**src/rtl/divider_sequencer.sv**
```systemverilog
// rtl/divider_sequencer.sv - issue/collect front end for divider_32
// Bypasses divide-by-zero and INT_MIN/-1, otherwise launches the divider and waits for dne or timeout.
module divider_sequencer #(
  parameter int TIMEOUT = 40
) (
  input  logic        clk,
  input  logic        rst,
  input  logic        req_valid,
  output logic        req_ready,
  input  logic [31:0] req_a,
  input  logic [31:0] req_b,
  output logic        res_valid,
  input  logic        res_ready,
  output logic [31:0] res_q,
  output logic [31:0] res_r,
  output logic        res_dz,
  output logic        res_ovf,
  output logic        res_err,
  output logic [31:0] div_a,
  output logic [31:0] div_b,
  output logic        div_start,
  output logic        div_ena,
  input  logic [31:0] div_q,
  input  logic [31:0] div_r,
  input  logic        div_dne
);

  localparam logic [7:0] L_TIMEOUT = 8'(TIMEOUT);

  typedef enum logic [1:0] {S_IDLE, S_START, S_BUSY, S_DONE} state_t;

  state_t      r_state;
  state_t      w_next;
  logic [7:0]  r_cnt;
  logic [7:0]  w_cnt_inc;
  logic        w_timeout;
  logic        w_dz;
  logic        w_ovf;
  logic [31:0] r_div_a;
  logic [31:0] r_div_b;
  logic [31:0] r_res_q;
  logic [31:0] r_res_r;
  logic        r_dz;
  logic        r_ovf;
  logic        r_err;

  assign w_dz      = (req_b == 32'd0);
  assign w_ovf     = (req_a == 32'h8000_0000) && (req_b == 32'hFFFF_FFFF);
  assign w_cnt_inc = r_cnt + 8'd1;
  // Fires on the TIMEOUT-th BUSY cycle without dne.
  assign w_timeout = (w_cnt_inc == L_TIMEOUT);

  always_ff @(posedge clk or posedge rst) begin
    if (rst) begin
      r_state <= S_IDLE;
    end else begin
      r_state <= w_next;
    end
  end

  always_comb begin
    w_next = r_state;
    case (r_state)
      S_IDLE: begin
        if (req_valid) begin
          w_next = (w_dz || w_ovf) ? S_DONE : S_START;
        end
      end
      S_START: w_next = S_BUSY;
      S_BUSY: begin
        if (div_dne || w_timeout) begin
          w_next = S_DONE;
        end
      end
      S_DONE: begin
        if (res_ready) begin
          w_next = S_IDLE;
        end
      end
      default: w_next = S_IDLE;
    endcase
  end

  always_comb begin
    req_ready = 1'b0;
    res_valid = 1'b0;
    div_start = 1'b0;
    div_ena   = 1'b0;
    case (r_state)
      S_IDLE:  req_ready = 1'b1;
      S_START: begin
        div_start = 1'b1;
        div_ena   = 1'b1;
      end
      S_BUSY:  div_ena   = 1'b1;
      S_DONE:  res_valid = 1'b1;
      default: req_ready = 1'b0;
    endcase
  end

  always_ff @(posedge clk or posedge rst) begin
    if (rst) begin
      r_div_a <= 32'd0;
      r_div_b <= 32'd0;
      r_res_q <= 32'd0;
      r_res_r <= 32'd0;
      r_dz    <= 1'b0;
      r_ovf   <= 1'b0;
      r_err   <= 1'b0;
      r_cnt   <= 8'd0;
    end else begin
      case (r_state)
        S_IDLE: begin
          if (req_valid) begin
            r_div_a <= req_a;
            r_div_b <= req_b;
            r_dz    <= w_dz;
            r_ovf   <= w_ovf && !w_dz;
            r_err   <= 1'b0;
            if (w_dz) begin
              r_res_q <= 32'hFFFF_FFFF;
              r_res_r <= req_a;
            end else if (w_ovf) begin
              r_res_q <= 32'h8000_0000;
              r_res_r <= 32'd0;
            end
          end
        end
        S_START: r_cnt <= 8'd0;
        S_BUSY: begin
          r_cnt <= w_cnt_inc;
          if (div_dne) begin
            r_res_q <= div_q;
            r_res_r <= div_r;
          end else if (w_timeout) begin
            r_res_q <= 32'd0;
            r_res_r <= 32'd0;
            r_err   <= 1'b1;
          end
        end
        default: r_cnt <= r_cnt;
      endcase
    end
  end

  assign div_a   = r_div_a;
  assign div_b   = r_div_b;
  assign res_q   = r_res_q;
  assign res_r   = r_res_r;
  assign res_dz  = r_dz;
  assign res_ovf = r_ovf;
  assign res_err = r_err;

endmodule

```
**config.mk**
```make
export PLATFORM = ihp-sg13g2
export DESIGN_NAME = divider_sequencer
export DESIGN_NICKNAME = d
export VERILOG_FILES = /design/src/rtl/divider_sequencer.sv
export SDC_FILE = /design/constraint.sdc
export NUM_CORES = 1
export LEC_CHECK = 0
export BUFFER_PORTS_ARGS = -buffer_cell sg13g2_buf_2
export CAP_MARGIN = 10
export CORE_UTILIZATION = 30
export DETAILED_ROUTE_END_ITERATION = 12
export GPL_TIMING_DRIVEN = 0
export PLACE_DENSITY = 0.52
export SYNTH_ARGS = -nofsm -noshare
export SYNTH_HDL_FRONTEND = slang
export SYNTH_SLANG_ARGS = --single-unit
```
**constraint.sdc**
```tcl
create_clock -name clk -period 4.6 [get_ports clk]
set_clock_uncertainty 0.15 [all_clocks]
set_input_delay 0.46 -clock clk [delete_from_list [all_inputs] [get_ports clk]]
set_output_delay 0.46 -clock clk [all_outputs]
set_load 0.02 [all_outputs]
```
**ihp-sg13g2_excerpts/config.mk**
```make
# Excerpt of ihp-sg13g2/config.mk
# A value set with ?= is a default, which the design's own settings replace.
export DONT_USE_CELLS += \
sg13g2_lgcp_1 \
sg13g2_sighold \
sg13g2_slgcp_1 \
sg13g2_dfrbp_2
export IO_PLACER_V ?= Metal2
export IO_PLACER_H ?= Metal3
export MIN_ROUTING_LAYER    ?= Metal2
export MAX_ROUTING_LAYER    ?= Metal5
```
**ihp-sg13g2_excerpts/tech.lef**
```lef
# Excerpt of ihp-sg13g2/lef/sg13g2_tech.lef
LAYER Metal2
  TYPE ROUTING ;
  DIRECTION VERTICAL ;
  PITCH 0.48 ;
  WIDTH 0.20 ;
END Metal2
LAYER Metal3
  TYPE ROUTING ;
  DIRECTION HORIZONTAL ;
  PITCH 0.42 ;
  WIDTH 0.20 ;
END Metal3
LAYER Metal4
  TYPE ROUTING ;
  DIRECTION VERTICAL ;
  PITCH 0.48 ;
  WIDTH 0.20 ;
END Metal4
LAYER Metal5
  TYPE ROUTING ;
  DIRECTION HORIZONTAL ;
  PITCH 0.42 ;
  WIDTH 0.20 ;
END Metal5
# Excerpt of ihp-sg13g2/lef/sg13g2_stdcell.lef
SITE CoreSite
  CLASS CORE ;
  SIZE 0.48 BY 3.78 ;
END CoreSite
```
**ihp-sg13g2_excerpts/setRC.tcl**
```tcl
# Excerpt of ihp-sg13g2/setRC.tcl
# Resistance in kohm and capacitance in pF, per um of wire. Final timing uses extracted values instead.
set_layer_rc -layer Metal2 -resistance 2.53519E-03 -capacitance 1.69121E-04
set_layer_rc -layer Metal3 -resistance 1.54329E-03 -capacitance 1.82832E-04
set_layer_rc -layer Metal4 -resistance 6.31424E-04 -capacitance 1.66454E-04
set_layer_rc -layer Metal5 -resistance 6.84051E-04 -capacitance 8.57431E-05
set_wire_rc -signal -resistance 2.07259E-03 -capacitance 1.73072E-04
set_wire_rc -clock -resistance 2.48603E-03 -capacitance 1.44812E-04
```
**ihp-sg13g2_excerpts/cells.lib**
```liberty
/* Parts of the Liberty data used for synthesis and timing (excerpt, values as in the source). It
   holds, for a selection of cell families, the type with the most total area after synthesis of run
   1. It also covers part of the worst setup path after layout of run 1. Delay tables are given for
   some arcs of that path. Where several tables fit an arc's edges, the slowest sets its delay;
   tables that set no delay on this path are left out. The other tables are samples, cut to their
   first index points. Other cells, attributes and tables are omitted. */
/* ihp-sg13g2/lib/sg13g2_stdcell_typ_1p20V_25C.lib */
library (sg13g2_stdcell_typ_1p20V_25C) {
  delay_model : table_lookup;
  capacitive_load_unit (1,pf);
  leakage_power_unit : "1pW";
  time_unit : "1ns";
  voltage_unit : "1V";
  nom_temperature : 25;
  nom_voltage : 1.2;
  operating_conditions (sg13g2_stdcell_typ_1p20V_25C) {
    process : 1;
    temperature : 25;
    voltage : 1.2;
  }
  lu_table_template (TIMING_DELAY_7x7ds1) {
    variable_1 : input_net_transition;
    variable_2 : total_output_net_capacitance;
  }
  power_lut_template (passive_POWER_7x1ds1) {
    variable_1 : input_transition_time;
  }
  cell (sg13g2_a221oi_1) {
    area : 14.5152;
    cell_leakage_power : 157.856;
    pin (Y) {
      direction : "output";
      function : "!((A1*A2)+(B1*B2)+C1)";
      max_capacitance : 0.3;
      timing () {
        related_pin : "B1";
        timing_sense : negative_unate;
        timing_type : combinational;
        when : "(A1 * !A2 * B2 * !C1)";
        cell_rise (TIMING_DELAY_7x7ds1) {
          index_1 ("0.0186, 0.0966, 0.174, 0.3294, 0.6408, 1.263, 2.5074");
          index_2 ("0.001, 0.0234, 0.039, 0.0648, 0.108, 0.18, 0.3");
          values ( \
            "0.0954356, 0.296232, 0.433787, 0.660945, 1.04095, 1.67418, 2.72955", \
            "0.122105, 0.32595, 0.464102, 0.691878, 1.0722, 1.70558, 2.76193", \
            "0.141586, 0.351917, 0.490416, 0.718543, 1.0994, 1.73289, 2.78956", \
            "0.169938, 0.40228, 0.54362, 0.772564, 1.15366, 1.78748, 2.84372", \
            "0.207464, 0.48954, 0.64349, 0.881386, 1.26593, 1.90095, 2.95675", \
            "0.254606, 0.618826, 0.801697, 1.06937, 1.4767, 2.12261, 3.17955", \
            "0.323366, 0.80188, 1.03714, 1.36095, 1.83484, 2.5348, 3.6255" \
          );
        }
      }
    }
    pin (A1) {
      direction : "input";
      capacitance : 0.00296655;
    }
    pin (A2) {
      direction : "input";
      capacitance : 0.00300247;
    }
    pin (B1) {
      direction : "input";
      capacitance : 0.00292453;
    }
    pin (B2) {
      direction : "input";
      capacitance : 0.00302059;
    }
    pin (C1) {
      direction : "input";
      capacitance : 0.0028559;
    }
  }
  cell (sg13g2_and2_1) {
    area : 9.072;
    cell_leakage_power : 137.61;
    pin (X) {
      direction : "output";
      function : "(A*B)";
      max_capacitance : 0.3;
    }
    pin (A) {
      direction : "input";
      capacitance : 0.00254256;
    }
    pin (B) {
      direction : "input";
      capacitance : 0.00253612;
    }
  }
  cell (sg13g2_buf_1) {
    area : 7.2576;
    pin (X) {
      direction : "output";
      function : "A";
      max_capacitance : 0.3;
      timing () {
        related_pin : "A";
        timing_sense : positive_unate;
        timing_type : combinational;
        cell_rise (TIMING_DELAY_7x7ds1) {
          index_1 ("0.0186, 0.0966, 0.174, 0.3294, 0.6408, 1.263, 2.5074");
          index_2 ("0.001, 0.0234, 0.039, 0.0648, 0.108, 0.18, 0.3");
          values ( \
            "0.0497009, 0.115315, 0.158891, 0.230819, 0.350969, 0.551218, 0.884669", \
            "0.0829743, 0.149228, 0.192875, 0.26469, 0.385024, 0.585176, 0.91895", \
            "0.103788, 0.170779, 0.214343, 0.286279, 0.406452, 0.606907, 0.940268", \
            "0.132908, 0.202704, 0.246186, 0.317797, 0.437829, 0.63809, 0.971759", \
            "0.172056, 0.249008, 0.292117, 0.363637, 0.483223, 0.683356, 1.01661", \
            "0.224761, 0.315172, 0.358203, 0.429152, 0.5489, 0.747993, 1.08054", \
            "0.295565, 0.406667, 0.45348, 0.525325, 0.64542, 0.845755, 1.1786" \
          );
        }
      }
    }
    pin (A) {
      direction : "input";
      capacitance : 0.00226339;
    }
  }
  cell (sg13g2_dfrbpq_1) {
    area : 48.9888;
    cell_leakage_power : 510.516;
    pin (Q) {
      direction : "output";
      function : "IQ";
      max_capacitance : 0.3;
    }
    pin (CLK) {
      direction : "input";
      capacitance : 0.00276968;
      internal_power () {
        rise_power (passive_POWER_7x1ds1) {
          index_1 ("0.0186, 0.0966, 0.174");
          values ( \
            "0.0110468, 0.0106605, 0.0106869" \
          );
        }
      }
    }
    pin (D) {
      direction : "input";
      capacitance : 0.00141962;
    }
    pin (RESET_B) {
      direction : "input";
      capacitance : 0.00508666;
    }
    ff (IQ,IQN) {
      clear : "RESET_B'";
      clocked_on : "CLK";
      next_state : "D";
    }
  }
  cell (sg13g2_mux2_1) {
    area : 18.144;
    cell_leakage_power : 246.339;
    pin (X) {
      direction : "output";
      function : "(!S*A0)+(S*A1)";
      max_capacitance : 0.3;
    }
    pin (A0) {
      direction : "input";
      capacitance : 0.00278055;
    }
    pin (A1) {
      direction : "input";
      capacitance : 0.00288461;
    }
    pin (S) {
      direction : "input";
      capacitance : 0.00505031;
    }
  }
  cell (sg13g2_nor2_2) {
    area : 10.8864;
    pin (Y) {
      direction : "output";
      function : "!(A+B)";
      max_capacitance : 0.3;
      timing () {
        related_pin : "A";
        timing_sense : negative_unate;
        timing_type : combinational;
        cell_rise (TIMING_DELAY_7x7ds1) {
          index_1 ("0.0186, 0.0966, 0.174, 0.3294, 0.6408, 1.263, 2.5074");
          index_2 ("0.001, 0.0234, 0.039, 0.0648, 0.108, 0.18, 0.3");
          values ( \
            "0.0393946, 0.106203, 0.15156, 0.226241, 0.351065, 0.55913, 0.905332", \
            "0.0627281, 0.136898, 0.183051, 0.258155, 0.383367, 0.591488, 0.938075", \
            "0.0745904, 0.16073, 0.209575, 0.286174, 0.411712, 0.620061, 0.966714", \
            "0.0886413, 0.198483, 0.254663, 0.338018, 0.468399, 0.678387, 1.02547", \
            "0.103554, 0.253653, 0.325128, 0.424193, 0.570256, 0.792368, 1.14477", \
            "0.12346, 0.326083, 0.422011, 0.551189, 0.728166, 0.984079, 1.36435", \
            "0.151259, 0.4223, 0.551574, 0.725507, 0.961217, 1.27751, 1.72753" \
          );
        }
      }
    }
    pin (A) {
      direction : "input";
      capacitance : 0.00580332;
    }
    pin (B) {
      direction : "input";
      capacitance : 0.00560432;
    }
  }
  cell (sg13g2_nor3_1) {
    area : 9.072;
    cell_leakage_power : 95.0841;
    pin (Y) {
      direction : "output";
      function : "!(A+B+C)";
      max_capacitance : 0.3;
    }
    pin (A) {
      direction : "input";
      capacitance : 0.00301098;
    }
    pin (B) {
      direction : "input";
      capacitance : 0.00302226;
    }
    pin (C) {
      direction : "input";
      capacitance : 0.00289876;
    }
  }
}
```
# Word level (Yosys, flattened, before mapping)
# Index checks and enable logic that the tools add are counted.
# word_totals
mem_count	0
latchBits	0
output_inout_bits	135
word_cells	62
romBits	0
ramBits	0
input_bits	133
ff_bits	141
# op_classes
n_mul	0
magnitude_cmp	0
reduce_logical	14
muxes	25
shift	0
n_eq_ne	13
n_div	0
bitwise	0
addsub	1
# op_table
cell	n
$mux 32	9
$pmux 32 s2	2
$eq 32x32->1 const B	2
$logic_not 32->1	1
$pmux 8 s2	1
$ne 2x2->1 const B	5
$add 8x1->8 const B	1
$eq 8x6->1 const B	1
$mux 2	4
$pmux 2 s4	1
$reduce_and 4->1	2
$mux 1	7
$ne 3x3->1 const B	2
$eq 2x2->1 const B	2
$reduce_bool 2->1	2
$reduce_and 3->1	1
$eq 2x1->1 const B	1
$logic_and 1x1->1	2
$logic_not 2->1	1
$logic_or 1x1->1	2
$pmux 1 s2	1
$reduce_and 2->1	1
$reduce_or 2->1	1
$logic_not 1->1	1

# Logic depth before layout (Yosys ltp)
# Gate-level depths: netlist of run 1.
# depth
ltp_word	6
ltp_mapped	8
mapped_depth_nobuf	5

# Worst setup path after synthesis of run 1
# OpenSTA, ideal clock, no wires.
# synth_path
path_type	input port to flip-flop
start	input port req_b[19]
end	register r_res_q[0], in the netlist res_q[0]
setup_time_ns	0.138
slack_ns	2.990
t_arrival_ns	1.322
path_buffers	3
t_required_ns	4.312
stages	8
cell_sequence	and4_1 -> nand4_1 -> nor3_2 -> nand4_1 -> buf_4 -> buf_16 -> buf_16 -> a221oi_1
# synth_between
elab_chain_len	4
elab_cells_between_ends	8
cone_classes	eq/ne: 2; mux: 3; reduce/logical: 3
# synth_rtl
item	line	text
start: declaration	11	input logic [31:0] req_b,
$eq 32x32->1 / $logic_not 32->1 (equally long branches)	48, 47	
$logic_and 1x1->1 / $mux 32 (equally long branches)	48, 120	
$ne 3x3->1 (no source line) / $mux 32 (equally long branches)	n/a	
$reduce_and 4->1 (no source line) / $pmux 32 s2 (equally long branches)	n/a	
end signal: assignment	133	r_res_q <= div_q;
end: declaration	41	logic [31:0] r_res_q;
# Parallel ways exist; a longest one is shown, timed or not. The select of a mux whose other input is x is not followed.
# A chain may end at the register's enable or synchronous reset.

# Worst setup path in the final report of run 1
# layout_path
start	input port req_b[23]
end	register r_res_r[18], in the netlist res_r[18]
# layout_between
elab_chain_len	4
elab_cells_between_ends	8
cone_classes	eq/ne: 2; mux: 3; reduce/logical: 3
# layout_rtl
item	line	text
$eq 32x32->1 / $logic_not 32->1 (equally long branches)	48, 47	
$logic_and 1x1->1 / $mux 32 (equally long branches)	48, 120	
$ne 3x3->1 (no source line) / $mux 32 (equally long branches)	n/a	
$reduce_and 4->1 (no source line) / $pmux 32 s2 (equally long branches)	n/a	
end signal: assignment	122	r_res_r <= req_a;
end signal: assignment	134	r_res_r <= div_r;
end: declaration	42	logic [31:0] r_res_r;
# Parallel ways exist; a longest one is shown, timed or not. The select of a mux whose other input is x is not followed.

# The excerpt's cells in the synthesized netlist of run 1
# synth_cell_usage
cell	n	area_um2
dfrbpq_1	141	6907.4
a221oi_1	127	1843.4
mux2_1	64	1161.2
nor3_1	70	635.0
and2_1	66	598.8
buf_1	34	246.8
nor2_2	1	10.9
types not in the excerpt (28)	251	3144.3
total	754	14547.8

# Slew, load and delay along the final worst setup path of run 1
# With extracted wires. A load is pins plus wire; the timer also models wire resistance, so a delay can differ from the table's value at that load.
# layout_path_start
path_type	input port to flip-flop
input_arrival_ns	0.4600
# layout_path_arcs
cell	arc	edges	input_wire_delay_ns	input_transition_ns	load_pF	cell_delay_ns
buf_2	A -> X	fall -> fall	0.0001	0.0001	0.0272	0.0872
nor4_2	A -> Y	fall -> rise	0.0003	0.0529	0.0082	0.1653
nand4_1	B -> Y	rise -> fall	0.0001	0.1279	0.0242	0.2997
nor2_2	A -> Y	fall -> rise	0.0009	0.2904	0.0295	0.2100
buf_16	A -> X	rise -> rise	0.0005	0.1742	0.0425	0.1264
buf_1	A -> X	rise -> rise	0.0006	0.0315	0.1361	0.4333
buf_8	A -> X	rise -> rise	0.0027	0.5537	0.0148	0.1956
buf_1	A -> X	rise -> rise	0.0000	0.0445	0.0465	0.1906
a221oi_1	B2 -> Y	rise -> fall	0.0004	0.1941	0.0118	0.1606
a221oi_1	B1 -> Y	fall -> rise	0.0002	0.1290	0.0030	0.1486
# layout_capture
t_arrival_ns	2.4832
t_required_ns	4.6743
slack_ns	2.1911

==> metrics.md, run 1 <==
| Metric | Value |
|---|---|
| Status | finished with violations |
| Violations in the final reports | fanout limit |
| Largest driver fanout on the critical path | 8 |
| Net total in the final layout | 1303 |
| Relative area change from synthesis to final layout | 32.4% |
| Synthesized instance count | 754 |
| Count of clock tree sinks | 141 |
| Post-CTS setup buffers | 0 |
| CP top delay family | buffers and inverters |
| Total standard cell area after synthesis | 14500 µm² |
| Maximum number of pins on one net before global-route repair | 17 |
| Critical path cell sequence | buf_2, nor4_2, nand4_1, nor2_2, buf_16, buf_1, buf_8, buf_1, a221oi_1, a221oi_1 |
| Count of inserted antenna diode cells | 0 |
| Post-route DRC | 0 |
| Highest routing layer actually used | Metal4 |
| Reported max-cap violation count | 0 |
| Boundary pin count | 268 |
| Total congestion overflow after global routing | 0 |
| Area after detailed placement | 17700 µm² |
| Yosys Warn Count | 1 |
| Setup violation total in the final timing report | 0 |
| Power per unit of standard cell area | 341 nW/µm² |
| Wire length of the first global-routing pass | 68.7 mm |
| Cell leakage power | 1890 nW |
| Final non-filler cell total | 1181 |
| Y dimension of the die | 255 µm |
| Total core area | 47400 µm² |
| Clock-pin slew on the worst setup and hold paths | 0.03 ns |
| Worst hold endpoint | r_state[0]$_DFFE_PP0P_ |
| Count of final hold-check violations | 0 |
| Average wire length per cell after detail routing | 40.3 µm |
| Crit path largest cell delay | 0.43 ns |
| H-tree lvl count | 5 |
| Worst-Skew Late Latency | 0.37 ns |
| TritonCTS Buffers | 49 |
| Final worst path period share | 52.4% |
| GRT Overall Usage | 9.54% |
| Post-synthesis register bit count | 141 |
| Post-DRT Antenna Nets | 0 |
| Min-delay worst type | input port to register |
| Violation count after the first detailed-route iteration | 440 |
| Data required time at the worst endpoint | 4.67 ns |
| Reg2Reg Depth | 10 |
| Vias in the first global route | 8340 |
| Buf+Inv Stages, Crit Path | 5 |
| Length of routed Metal4 wiring | 1.09 mm |
| Placed wire-length estimate | 38.5 mm |
| Post-synthesis cell type count | 35 |
| WL Metal2 | 24.8 mm |
| Total number of tap cells | 0 |
| Horizontal die dimension | 255 µm |
| Row count | 57 |
| Net count after synthesis | 887 |
| Final Slew Violations | 0 |
| Cell with the biggest individual delay on the critical path | sg13g2_buf_1 |
| Number of cells on the worst hold path | 2 |
| Clock tree root buffer cell | sg13g2_buf_8 |
| Final cell area excluding filler cells | 19300 µm² |
| Max-fanout violation count | 1 |
| Endpoint type of the worst setup path | register |
| Worst VDD drop | 4.29 mV |
| Cell Count Post-Placement | 1119 |
| RSZ-0062 raised after global routing | false |
| Resized Gates After CTS | 0 |
| Worst slew pin tran | 0.554 ns |
| Effective utilization at floorplan | 30.7% |
| Proportion of layout cells with a drive suffix above 1 | 32.4% |
| Startpoint class of the critical path | input port |
| Per-instance average area after synthesis | 19.3 µm² |
| Global placer's final weighted congestion | 0.544 |
| Critical setup path kind | input port to register |
| Amount of wire on Metal3 after detailed routing | 21.7 mm |
| TritonCTS clock tree | built |
| WL final | 47.6 mm |
| Launch instance of the worst min-delay path | res_ready |
| Via density per instance | 6.54 |
| Worst slew margin relative to its limit | 77.9% |
| Count of buffers inserted at the top-level ports | 266 |
| Sequential fraction of the synthesis area | 47.5% |
| Detailed Routing Iterations Pass 1 | 4 |
| Vias | 7722 |
| Fmax | 415 MHz |
| Die Area | 65100 µm² |
| WP data arrival | 2.48 ns |
| Cts hold-fix bufs | 0 |
| Capturing point of the worst reg2reg path | res_r[21]$_DFFE_PP0P_ |
| Slack of the worst reg-to-reg path | 2.72 ns |
| Reg-to-reg critical path startpoint | r_cnt[0]$_DFFE_PP0P_ |
| Fin crit period | 2.41 ns |
| Clk buf depth | 3 |
| Antenna violations before repair | 0 |
==> metrics by stage <==
step,TNS (ns),power (mW),setup WS [ns],hold slack [ns],utilization [%]
CTS,0,6.61,2.16,0.0877,40.6
detailed placement,0,5.08,1.77,0.126,37.3
global route,0,6.91,2.04,0.0786,40.6
finish,0,6.56,2.19,0.111,40.6
global placement,-0.153,4.97,-0.0128,0.122,35.8
floorplan,0,4.07,1.38,0.153,-
==> synthesized netlist by cell type <==
| library cell | instances | share of area, % |
|---|---|---|
| sg13g2_nand2_1 | 9 | 0.45 |
| sg13g2_mux2_1 | 64 | 8.0 |
| sg13g2_and4_1 | 4 | 0.40 |
| sg13g2_inv_1 | 9 | 0.34 |
| sg13g2_nor3_2 | 1 | 0.11 |
| sg13g2_nor3_1 | 70 | 4.4 |
| sg13g2_nand3b_1 | 4 | 0.35 |
| sg13g2_o21ai_1 | 16 | 1.0 |
| sg13g2_or2_1 | 3 | 0.19 |
| sg13g2_buf_1 | 34 | 1.7 |
| sg13g2_and2_1 | 66 | 4.1 |
| sg13g2_nand2b_1 | 3 | 0.19 |
| sg13g2_nor2_1 | 76 | 3.8 |
| sg13g2_a21oi_2 | 1 | 0.10 |
| sg13g2_dfrbpq_1 | 141 | 47 |
| sg13g2_nor4_2 | 13 | 1.9 |
| sg13g2_a21o_1 | 3 | 0.26 |
| sg13g2_buf_8 | 16 | 2.6 |
| sg13g2_nor4_1 | 9 | 0.67 |
| sg13g2_nor2b_1 | 9 | 0.56 |
| sg13g2_buf_16 | 12 | 3.7 |
| sg13g2_nor2_2 | 1 | 0.075 |
| sg13g2_buf_4 | 15 | 1.5 |
| sg13g2_buf_2 | 7 | 0.44 |
| sg13g2_a21oi_1 | 10 | 0.62 |
| sg13g2_or4_1 | 1 | 0.10 |
| sg13g2_a221oi_1 | 127 | 13 |
| sg13g2_mux2_2 | 1 | 0.14 |
| sg13g2_and3_1 | 1 | 0.087 |
| sg13g2_nand3_1 | 8 | 0.50 |
| sg13g2_inv_2 | 1 | 0.050 |
| sg13g2_nand4_1 | 15 | 1.1 |
| sg13g2_xnor2_1 | 1 | 0.10 |
| sg13g2_a22oi_1 | 1 | 0.075 |
| sg13g2_dlygate4sd2_1 | 2 | 0.20 |
==> worst max-delay path by stage <==
stage	from	endpoint	slack, ns	depth (start not counted)
2_1_floorplan	rst	div_a[0]$_DFFE_PP0P_	1.38	1
3_3_place_gp	rst	r_cnt[3]$_DFFE_PP0P_	-0.01	2
3_5_place_dp	req_b[13]	res_r[2]$_DFFE_PP0P_	1.77	10
4_1_cts	req_b[13]	res_r[18]$_DFFE_PP0P_	2.16	10
5_1_grt	req_b[13]	res_r[18]$_DFFE_PP0P_	2.04	10
6_report	req_b[23]	res_r[18]$_DFFE_PP0P_	2.19	10
==> report_power, final <==
group	internal [mW]	switching [mW]
logic	1.03	1.34
registers	2.45	0.219
clock network	1.04	0.476
==> layout by cell type, fill, tap and decap left out, drive strengths merged <==
cell	count
nand3	8
or2	3
o21ai	16
a221oi	127
nor3	71
and3	1
nand4	15
nor4	22
a22oi	1
mux2	65
and2	66
nor2b	9
xnor2	1
nor2	77
and4	4
dlygate4sd2	2
dfrbpq	141
or4	1
a21oi	11
nand2b	3
nand2	9
buf	498
nand3b	4
a21o	3
inv	23
==> state kept, by name (all words and copies together), names as in the netlist <==
register	flops
res_q	32
res_ovf	1
res_r	32
res_dz	1
r_state	2
div_b	32
res_err	1
r_cnt	8
div_a	32
==> metal layers <==
metal / up-vias / global-route usage, %
Metal2: 3727 / 23.3
Metal5: - / 0
Metal3: 175 / 15.5
Metal1: 3820 / -
Metal4: 0 / 0.126
==> area by class of cell <==
cell class	count	area, µm²
Multi-Input combinational cell	517	6110
Fill cell	2977	28100
Clock buffer	49	1500
Inverter	10	56.2
Timing Repair Buffer	365	3130
Buffer	86	1480
Clock inverter	13	70.8
Sequential cell	141	6910
==> cells by family after synthesis <==
logic type	share of synthesized area, %
AND/OR/NAND/NOR	19.0
AO/OA/AOI/OAI	14.7
flip-flops	47.5
buffers and inverters	10.6
multiplexers	8.12
XOR/XNOR	0.0998
(Power assumes the default switching activity.)
==> inputs of run 2 (changes only) <==
--- a/config.mk
+++ b/config.mk
@@ -5,6 +5,7 @@
 export SDC_FILE = /design/constraint.sdc
 export NUM_CORES = 1
 export LEC_CHECK = 0
+export ABC_AREA = 1
 export BUFFER_PORTS_ARGS = -buffer_cell sg13g2_buf_2
 export CAP_MARGIN = 10
 export CORE_UTILIZATION = 30
==> constraint.sdc (replaced) <==
create_clock -name clk -period 2.24 [get_ports clk]
set_clock_uncertainty 0.15 [all_clocks]
set_input_delay 0.224 -clock clk [delete_from_list [all_inputs] [get_ports clk]]
set_output_delay 0.224 -clock clk [all_outputs]
set_load 0.02 [all_outputs]
==> run 2 against run 1 <==
Net effect:
- the run still ends with fanout limit unresolved
- worst setup slack got worse by 2.0 ns
- global-route usage fell by 0.98 points
- register-to-register slack got worse by 2.5 ns
- flip-flop and latch count did not move
- hold slack got worse by 0.10 ns
- total power rose by 90%
- clock-buffer cell count did not move
- synthesized area fell by 6.5%
- sequential power rose by 98%
- critical endpoint is now res_r[25]$_DFFE_PP0P_
==> metrics.md, run 2 <==
| Metric | Value |
|---|---|
| Status | finished with violations |
| Violations in the final reports | fanout limit |
| Internal power | 8.92 mW |
| Worst VDD drop | 18.3 mV |
| TritonCTS Buffers | 49 |
| Post-synthesis cell type count | 25 |
| Fin crit period | 2.04 ns |
| Vias | 7041 |
| Wire length of the first global-routing pass | 58.7 mm |
| H-tree lvl count | 5 |
| Global placer's final weighted congestion | 0.561 |
| Parity-gate share of the synthesized area counting xor and xnor cells | 0% |
| Share of power burned in registers | 42.2% |
| Relative area change from synthesis to final layout | 48.2% |
| Worst-case hold slack | 0.0114 ns |
| Count of inserted antenna diode cells | 0 |
| Final worst path period share | 91.2% |
| Post-DRT Antenna Nets | 0 |
| Post-synthesis register bit count | 141 |
| Clock network fraction of total power | 24.7% |
| Power per unit of standard cell area | 619 nW/µm² |
| Net switching component of the power | 3.57 mW |
| Share of the synthesized area in the top cell type | 50.8% |
| Vias in the first global route | 7672 |
| WL final | 40.0 mm |
| Cell Count Post-Placement | 1131 |
| Basic-gate share of the synthesized area counting and, or, nand and nor cells | 29.1% |
| Placed wire-length estimate | 31.0 mm |
| Min-delay worst type | input port to register |
| Most frequent standard cell in the layout excluding fill and tap cells | sg13g2_buf_2 |
| Row count | 55 |
| Final Slew Violations | 0 |
| Reported max-cap violation count | 0 |
| Clock tree root buffer cell | sg13g2_buf_8 |
| Effective utilization at floorplan | 30.8% |
| GRT Overall Usage | 8.57% |
| Setup violation total in the final timing report | 0 |
| Antenna violations before repair | 0 |
| Gate power share | 33.0% |
| Y dimension of the die | 248 µm |
| Net count after synthesis | 930 |
| Startpoint class of the critical path | input port |
| Yosys Warn Count | 1 |
| Count of final hold-check violations | 0 |
| Count of clock tree sinks | 141 |
| Via density per instance | 5.34 |
| Worst setup slack after placement | -0.204 ns |
| Leading post-synthesis cells by cell area | sg13g2_dfrbpq_1, sg13g2_nand2_2, sg13g2_mux2_1 |
| Total power after layout | 12.5 mW |
| Clk buf depth | 3 |
| Setup TNS after final layout | 0 ns |
| Horizontal die dimension | 248 µm |
| Most used flip-flop cell after synthesis | sg13g2_dfrbpq_1 |
| Complex-gate fraction of the synthesized area | 3.43% |
| Top cells by count, synth | sg13g2_dfrbpq_1, sg13g2_nand2_1, sg13g2_nand2_2 |
| Detailed Routing Iterations Pass 1 | 4 |
| Sequential fraction of the synthesis area | 50.8% |
| Final Core Density | 45.6% |
| Total standard cell area after synthesis | 13600 µm² |
| RSZ-0062 raised after global routing | false |
| Area after detailed placement | 16500 µm² |
| Net total in the final layout | 1441 |
| Endpoint type of the worst setup path | register |
| Average wire length per cell after detail routing | 30.3 µm |
| Largest driver fanout on the critical path | 8 |
| Critical setup path kind | input port to register |
| Top-count cell post-synth | sg13g2_dfrbpq_1 |
| Worst Slack Setup Final | 0.198 ns |
| Maximum number of pins on one net before global-route repair | 17 |
| Switching Share | 28.6% |
| Post-synthesis cell type with the largest combined area | sg13g2_dfrbpq_1 |
| Total number of tap cells | 0 |
| Proportion of layout cells with a drive suffix above 1 | 39.3% |
| Leading cell types in the layout, fill and taps excluded | sg13g2_buf_2, sg13g2_dfrbpq_1, sg13g2_nand2_1 |
| Violation count after the first detailed-route iteration | 294 |
| Per-instance average area after synthesis | 17.1 µm² |
| Worst slew margin relative to its limit | 89.4% |
| Max-fanout violation count | 1 |
| TritonCTS clock tree | built |
| Count of buffers inserted at the top-level ports | 267 |
| Fmax | 490 MHz |
| Main combinational cell family by area after synthesis | simple AND/OR/NAND/NOR gates |
| Cell leakage power | 1680 nW |
| Clock-pin slew on the worst setup and hold paths | 0.03 ns |
| Worst slew pin tran | 0.265 ns |
| Post-CTS setup buffers | 0 |
| Total congestion overflow after global routing | 0 |
| Proportion of synthesized area in mux cells | 8.27% |
| Worst-Skew Late Latency | 0.37 ns |
| Total core area | 44200 µm² |
| Data required time at the worst endpoint | 2.34 ns |
| Final cell area excluding filler cells | 20200 µm² |
| WP data arrival | 2.14 ns |
| Boundary pin count | 268 |
| Post-route DRC | 0 |
| Die Area | 61500 µm² |
| Synthesized instance count | 797 |
| Final non-filler cell total | 1319 |
-- run 2: cell types whose count changed in the layout (fill, tap and decap cells not counted), sizes merged, moves of 15 or more --
cell,change
dlygate4sd3,+126
buf,-67
o21ai,+22
nor3,-69
and2,-65
inv,+47
nand4,-15
nor4,-22
nand2,+255
a221oi,-127
nand3,+95
-- run 2: cells by family (layout without fill, tap and decap cells) --
kind of cell | count (synthesis) | after routing
multiplexers | 62 | 62
AND/OR/NAND/NOR | 440 | 440
AO/OA/AOI/OAI | 49 | 49
buffers and inverters | 105 | 627
flip-flops | 141 | 141
-- run 2: timing repair --
| action | CTS | global route |
|---|---|---|
| endpoints found under the setup margin | 34 | 35 |
| hold buffers | 125 | 1 |
| hold endpoints to repair | 126 | 1 |
| gates resized for setup | 6 | 3 |
-- run 2: layout make-up --
cell class / instances / area [µm²]
Buffer: 48 / 827
Clock buffer: 49 / 1500
Clock inverter: 13 / 70.8
Fill cell: 2645 / 24000
Inverter: 57 / 325
Multi-Input combinational cell: 551 / 5540
Sequential cell: 141 / 6910
Timing Repair Buffer: 460 / 4990
-- run 2: routing by layer --
metal,vias up,wire length [µm],GRT usage [%]
Metal1,3705,-,-
Metal3,66,18200,13.8
Metal4,0,727,0.127
Metal2,3270,21000,21.0
Metal5,-,0,0
-- run 2: power by group through the flow --
stage	Combinational [mW]	Sequential, mW	Clock (mW)
floorplan	1.86	5.81	0
global placement	3.86	5.31	0
detailed placement	4.03	5.29	0
CTS	4.17	5.28	3.13
global route	4.46	5.36	3.25
finish	4.13	5.28	3.09
-- run 2: worst paths after layout --
check	endpoint	cells past startpoint	slack [ns]	startpoint
setup / recovery	res_r[25]$_DFFE_PP0P_	15	0.20	req_a[15]
setup reg to reg	res_r[11]$_DFFE_PP0P_	15	0.25	r_state[0]$_DFFE_PP0P_
hold / removal	res_r[12]$_DFFE_PP0P_	5	0.01	div_r[12]
max in group asynchronous	res_r[10]$_DFFE_PP0P_	5	1.17	rst
min in group asynchronous	res_r[25]$_DFFE_PP0P_	3	0.10	rst
hold reg to reg	res_q[18]$_DFFE_PP0P_	2	0.13	res_q[18]$_DFFE_PP0P_
-- run 2: worst max-delay path, stage by stage --
cell	delay (ns)
sg13g2_dlygate4sd3_1	0.36
sg13g2_buf_2	0.11
sg13g2_nor2_1	0.07
sg13g2_nand2_1	0.07
sg13g2_nor2_1	0.15
sg13g2_nand2_1	0.08
sg13g2_nor2_1	0.08
sg13g2_nand2_2	0.10
sg13g2_a21oi_2	0.12
sg13g2_buf_8	0.11
sg13g2_buf_2	0.15
sg13g2_buf_4	0.14
sg13g2_buf_1	0.18
sg13g2_nand3_1	0.14
sg13g2_nand2_2	0.05
==> inputs of run 3 (changes only) <==
--- a/config.mk
+++ b/config.mk
@@ -5,13 +5,12 @@
 export SDC_FILE = /design/constraint.sdc
 export NUM_CORES = 1
 export LEC_CHECK = 0
-export ABC_AREA = 1
 export BUFFER_PORTS_ARGS = -buffer_cell sg13g2_buf_2
 export CAP_MARGIN = 10
-export CORE_UTILIZATION = 30
+export CORE_UTILIZATION = 53
 export DETAILED_ROUTE_END_ITERATION = 12
 export GPL_TIMING_DRIVEN = 0
-export PLACE_DENSITY = 0.52
+export PLACE_DENSITY = 0.83
 export SYNTH_ARGS = -nofsm -noshare
 export SYNTH_HDL_FRONTEND = slang
 export SYNTH_SLANG_ARGS = --single-unit
==> run 3 against run 2 <==
Net effect:
- the run still ends with fanout limit unresolved
- worst setup slack got worse by 0.13 ns
- via count increased by 26%
- combinational power increased by 23%
- maximum frequency decreased by 6.0%
- clock power increased by 1%
- highest routed layer is now Metal5
- final cell count decreased by 3.0%
- largest cell class unchanged
- utilization increased by 32 points
- total power increased by 10%
- critical path type unchanged
- wire length increased by 19%
- global-route usage increased by 6.9 points
==> metrics.md, run 3 (same netlist as run 1, synthesis figures left out) <==
| Metric | Value |
|---|---|
| Worst-Skew Late Latency | 0.37 ns |
| Leading cell types in the layout, fill and taps excluded | sg13g2_buf_2, sg13g2_dfrbpq_1, sg13g2_buf_1 |
| Final cell area excluding filler cells | 20900 µm² |
| Final worst path period share | 97.0% |
| Clock tree root buffer cell | sg13g2_buf_8 |
| Via density per instance | 6.95 |
| Number of cells on the worst hold path | 3 |
| Count of clock tree sinks | 141 |
| Post-DRT Antenna Nets | 0 |
| Y dimension of the die | 201 µm |
| Total power after layout | 13.8 mW |
| GRT Overall Usage | 15.5% |
| Count of buffers inserted at the top-level ports | 266 |
| Boundary pin count | 268 |
| Power per unit of standard cell area | 661 nW/µm² |
| Setup violation total in the final timing report | 0 |
| Clock-pin slew on the worst setup and hold paths | 0.03 ns |
| Net total in the final layout | 1402 |
| WP data arrival | 2.24 ns |
| Clk buf depth | 3 |
| Count of final hold-check violations | 0 |
| Max-fanout violation count | 1 |
| Reg-to-reg critical path startpoint | r_cnt[0]$_DFFE_PP0P_ |
| Detailed Routing Iterations Pass 1 | 7 |
| Data required time at the worst endpoint | 2.31 ns |
| Endpoint type of the worst setup path | register |
| Proportion of layout cells with a drive suffix above 1 | 30.2% |
| Die Area | 40300 µm² |
| Antenna violations before repair | 0 |
| Total congestion overflow after global routing | 0 |
| Row count | 43 |
| Launch instance of the worst min-delay path | div_q[19] |
| Critical path cell sequence | dlygate4sd3_1, buf_2, or4_1, nor4_1, and4_1, a21o_1, buf_8, buf_2, buf_4, buf_1, a221oi_1 |
| Total core area | 26800 µm² |
| Fmax | 460 MHz |
| Worst slew pin tran | 0.524 ns |
| Effective utilization at floorplan | 54.2% |
| Fin crit period | 2.17 ns |
| Status | finished with violations |
| Capturing point of the worst reg2reg path | res_q[19]$_DFFE_PP0P_ |
| Worst VDD drop | 9.50 mV |
| Total number of tap cells | 0 |
| Horizontal die dimension | 201 µm |
| Cell with the biggest individual delay on the critical path | sg13g2_dlygate4sd3_1 |
| Vias in the first global route | 8865 |
| Violations in the final reports | fanout limit |
| Most frequent standard cell in the layout excluding fill and tap cells | sg13g2_buf_2 |
| Count of inserted antenna diode cells | 0 |
| Violation count after the first detailed-route iteration | 728 |
| TritonCTS Buffers | 49 |
| RSZ-0062 raised after global routing | false |
| Worst slew margin relative to its limit | 79.1% |
| Cell leakage power | 595 nW |
| Post-CTS setup buffers | 0 |
| Wire length of the first global-routing pass | 69.0 mm |
| Largest driver fanout on the critical path | 8 |
| Global placer's final weighted congestion | 0.554 |
| Worst-case hold slack | 0.0449 ns |
| Crit path largest cell delay | 0.37 ns |
| Reg2Reg Depth | 10 |
| Slack of the worst reg-to-reg path | 0.35 ns |
| Reported max-cap violation count | 0 |
| Worst setup slack after placement | -0.187 ns |
| Worst hold endpoint | res_q[19]$_DFFE_PP0P_ |
| H-tree lvl count | 5 |
| Final Slew Violations | 0 |
| TritonCTS clock tree | built |
| Average wire length per cell after detail routing | 37.2 µm |
| Worst Slack Setup Final | 0.0667 ns |
| Critical setup path kind | input port to register |
| Worst path most repeated cell | sg13g2_buf_2 |
| Area after detailed placement | 17700 µm² |
| Post-route DRC | 0 |
| Startpoint class of the critical path | input port |
| Relative area change from synthesis to final layout | 43.4% |
| WL final | 47.6 mm |
| Min-delay worst type | input port to register |
| Maximum number of pins on one net before global-route repair | 17 |
| Placed wire-length estimate | 32.7 mm |
| Vias | 8895 |
run 3: worst max path at each step:
stage,startpoint,to,slack (ns),cells past startpoint
CTS,req_a[3],res_q[22]$_DFFE_PP0P_,0.01,12
detailed placement,req_b[0],res_r[30]$_DFFE_PP0P_,-0.19,10
global placement,rst,r_cnt[1]$_DFFE_PP0P_,-0.17,2
global route,req_b[3],res_r[8]$_DFFE_PP0P_,0.005,10
floorplan,rst,div_a[0]$_DFFE_PP0P_,0.43,1
finish,req_a[28],res_r[29]$_DFFE_PP0P_,0.07,11
run 3: worst max-delay path, delay by kind of cell:
family | cells | cell delay [ns]
compound gates | 2 | 0.27
buf+inv | 6 | 1.02
simple gates | 3 | 0.72
run 3: routing by layer:
metal,vias to the layer above,wire length (µm),track usage (%)
Metal3,553,19700,22.3
Metal1,4032,-,-
Metal2,4299,23700,39.4
Metal4,11,4110,2.20
Metal5,-,58,0
run 3: repair_timing:
| item | CTS | global route |
|---|---|---|
| setup endpoints to repair | 0 | 56 |
| hold endpoints to repair | 98 | 0 |
| gates resized for setup | 0 | 2 |
| hold buffers | 98 | 0 |
run 3: cell type report:
type / count / area [µm²]
timing repair buffer: 464 / 4740
sequential: 141 / 6910
multi-input combinational: 517 / 6110
buffer: 86 / 1480
clock inverter: 13 / 70.8
inverter: 10 / 58.1
fill: 1003 / 5970
clock buffer: 49 / 1500
run 3: per-stage QoR:
| step | utilization [%] | std cells | TNS, ns |
|---|---|---|---|
| 2_1_floorplan | - | 754 | 0 |
| 3_3_place_gp | 63.2 | 1020 | -16.95 |
| 3_5_place_dp | 65.9 | 1120 | -6.83 |
| 4_1_cts | 77.7 | 1280 | 0 |
| 5_1_grt | 77.8 | 1280 | 0 |
| 6_report | 77.8 | 1280 | 0 |
run 3: where the power goes:
group          total (mW)  switching [mW]  internal, mW
Combinational        5.10            2.88          2.22
Clock                3.13           0.999          2.13
Sequential           5.55           0.513          5.04
Total                13.8            4.39          9.39
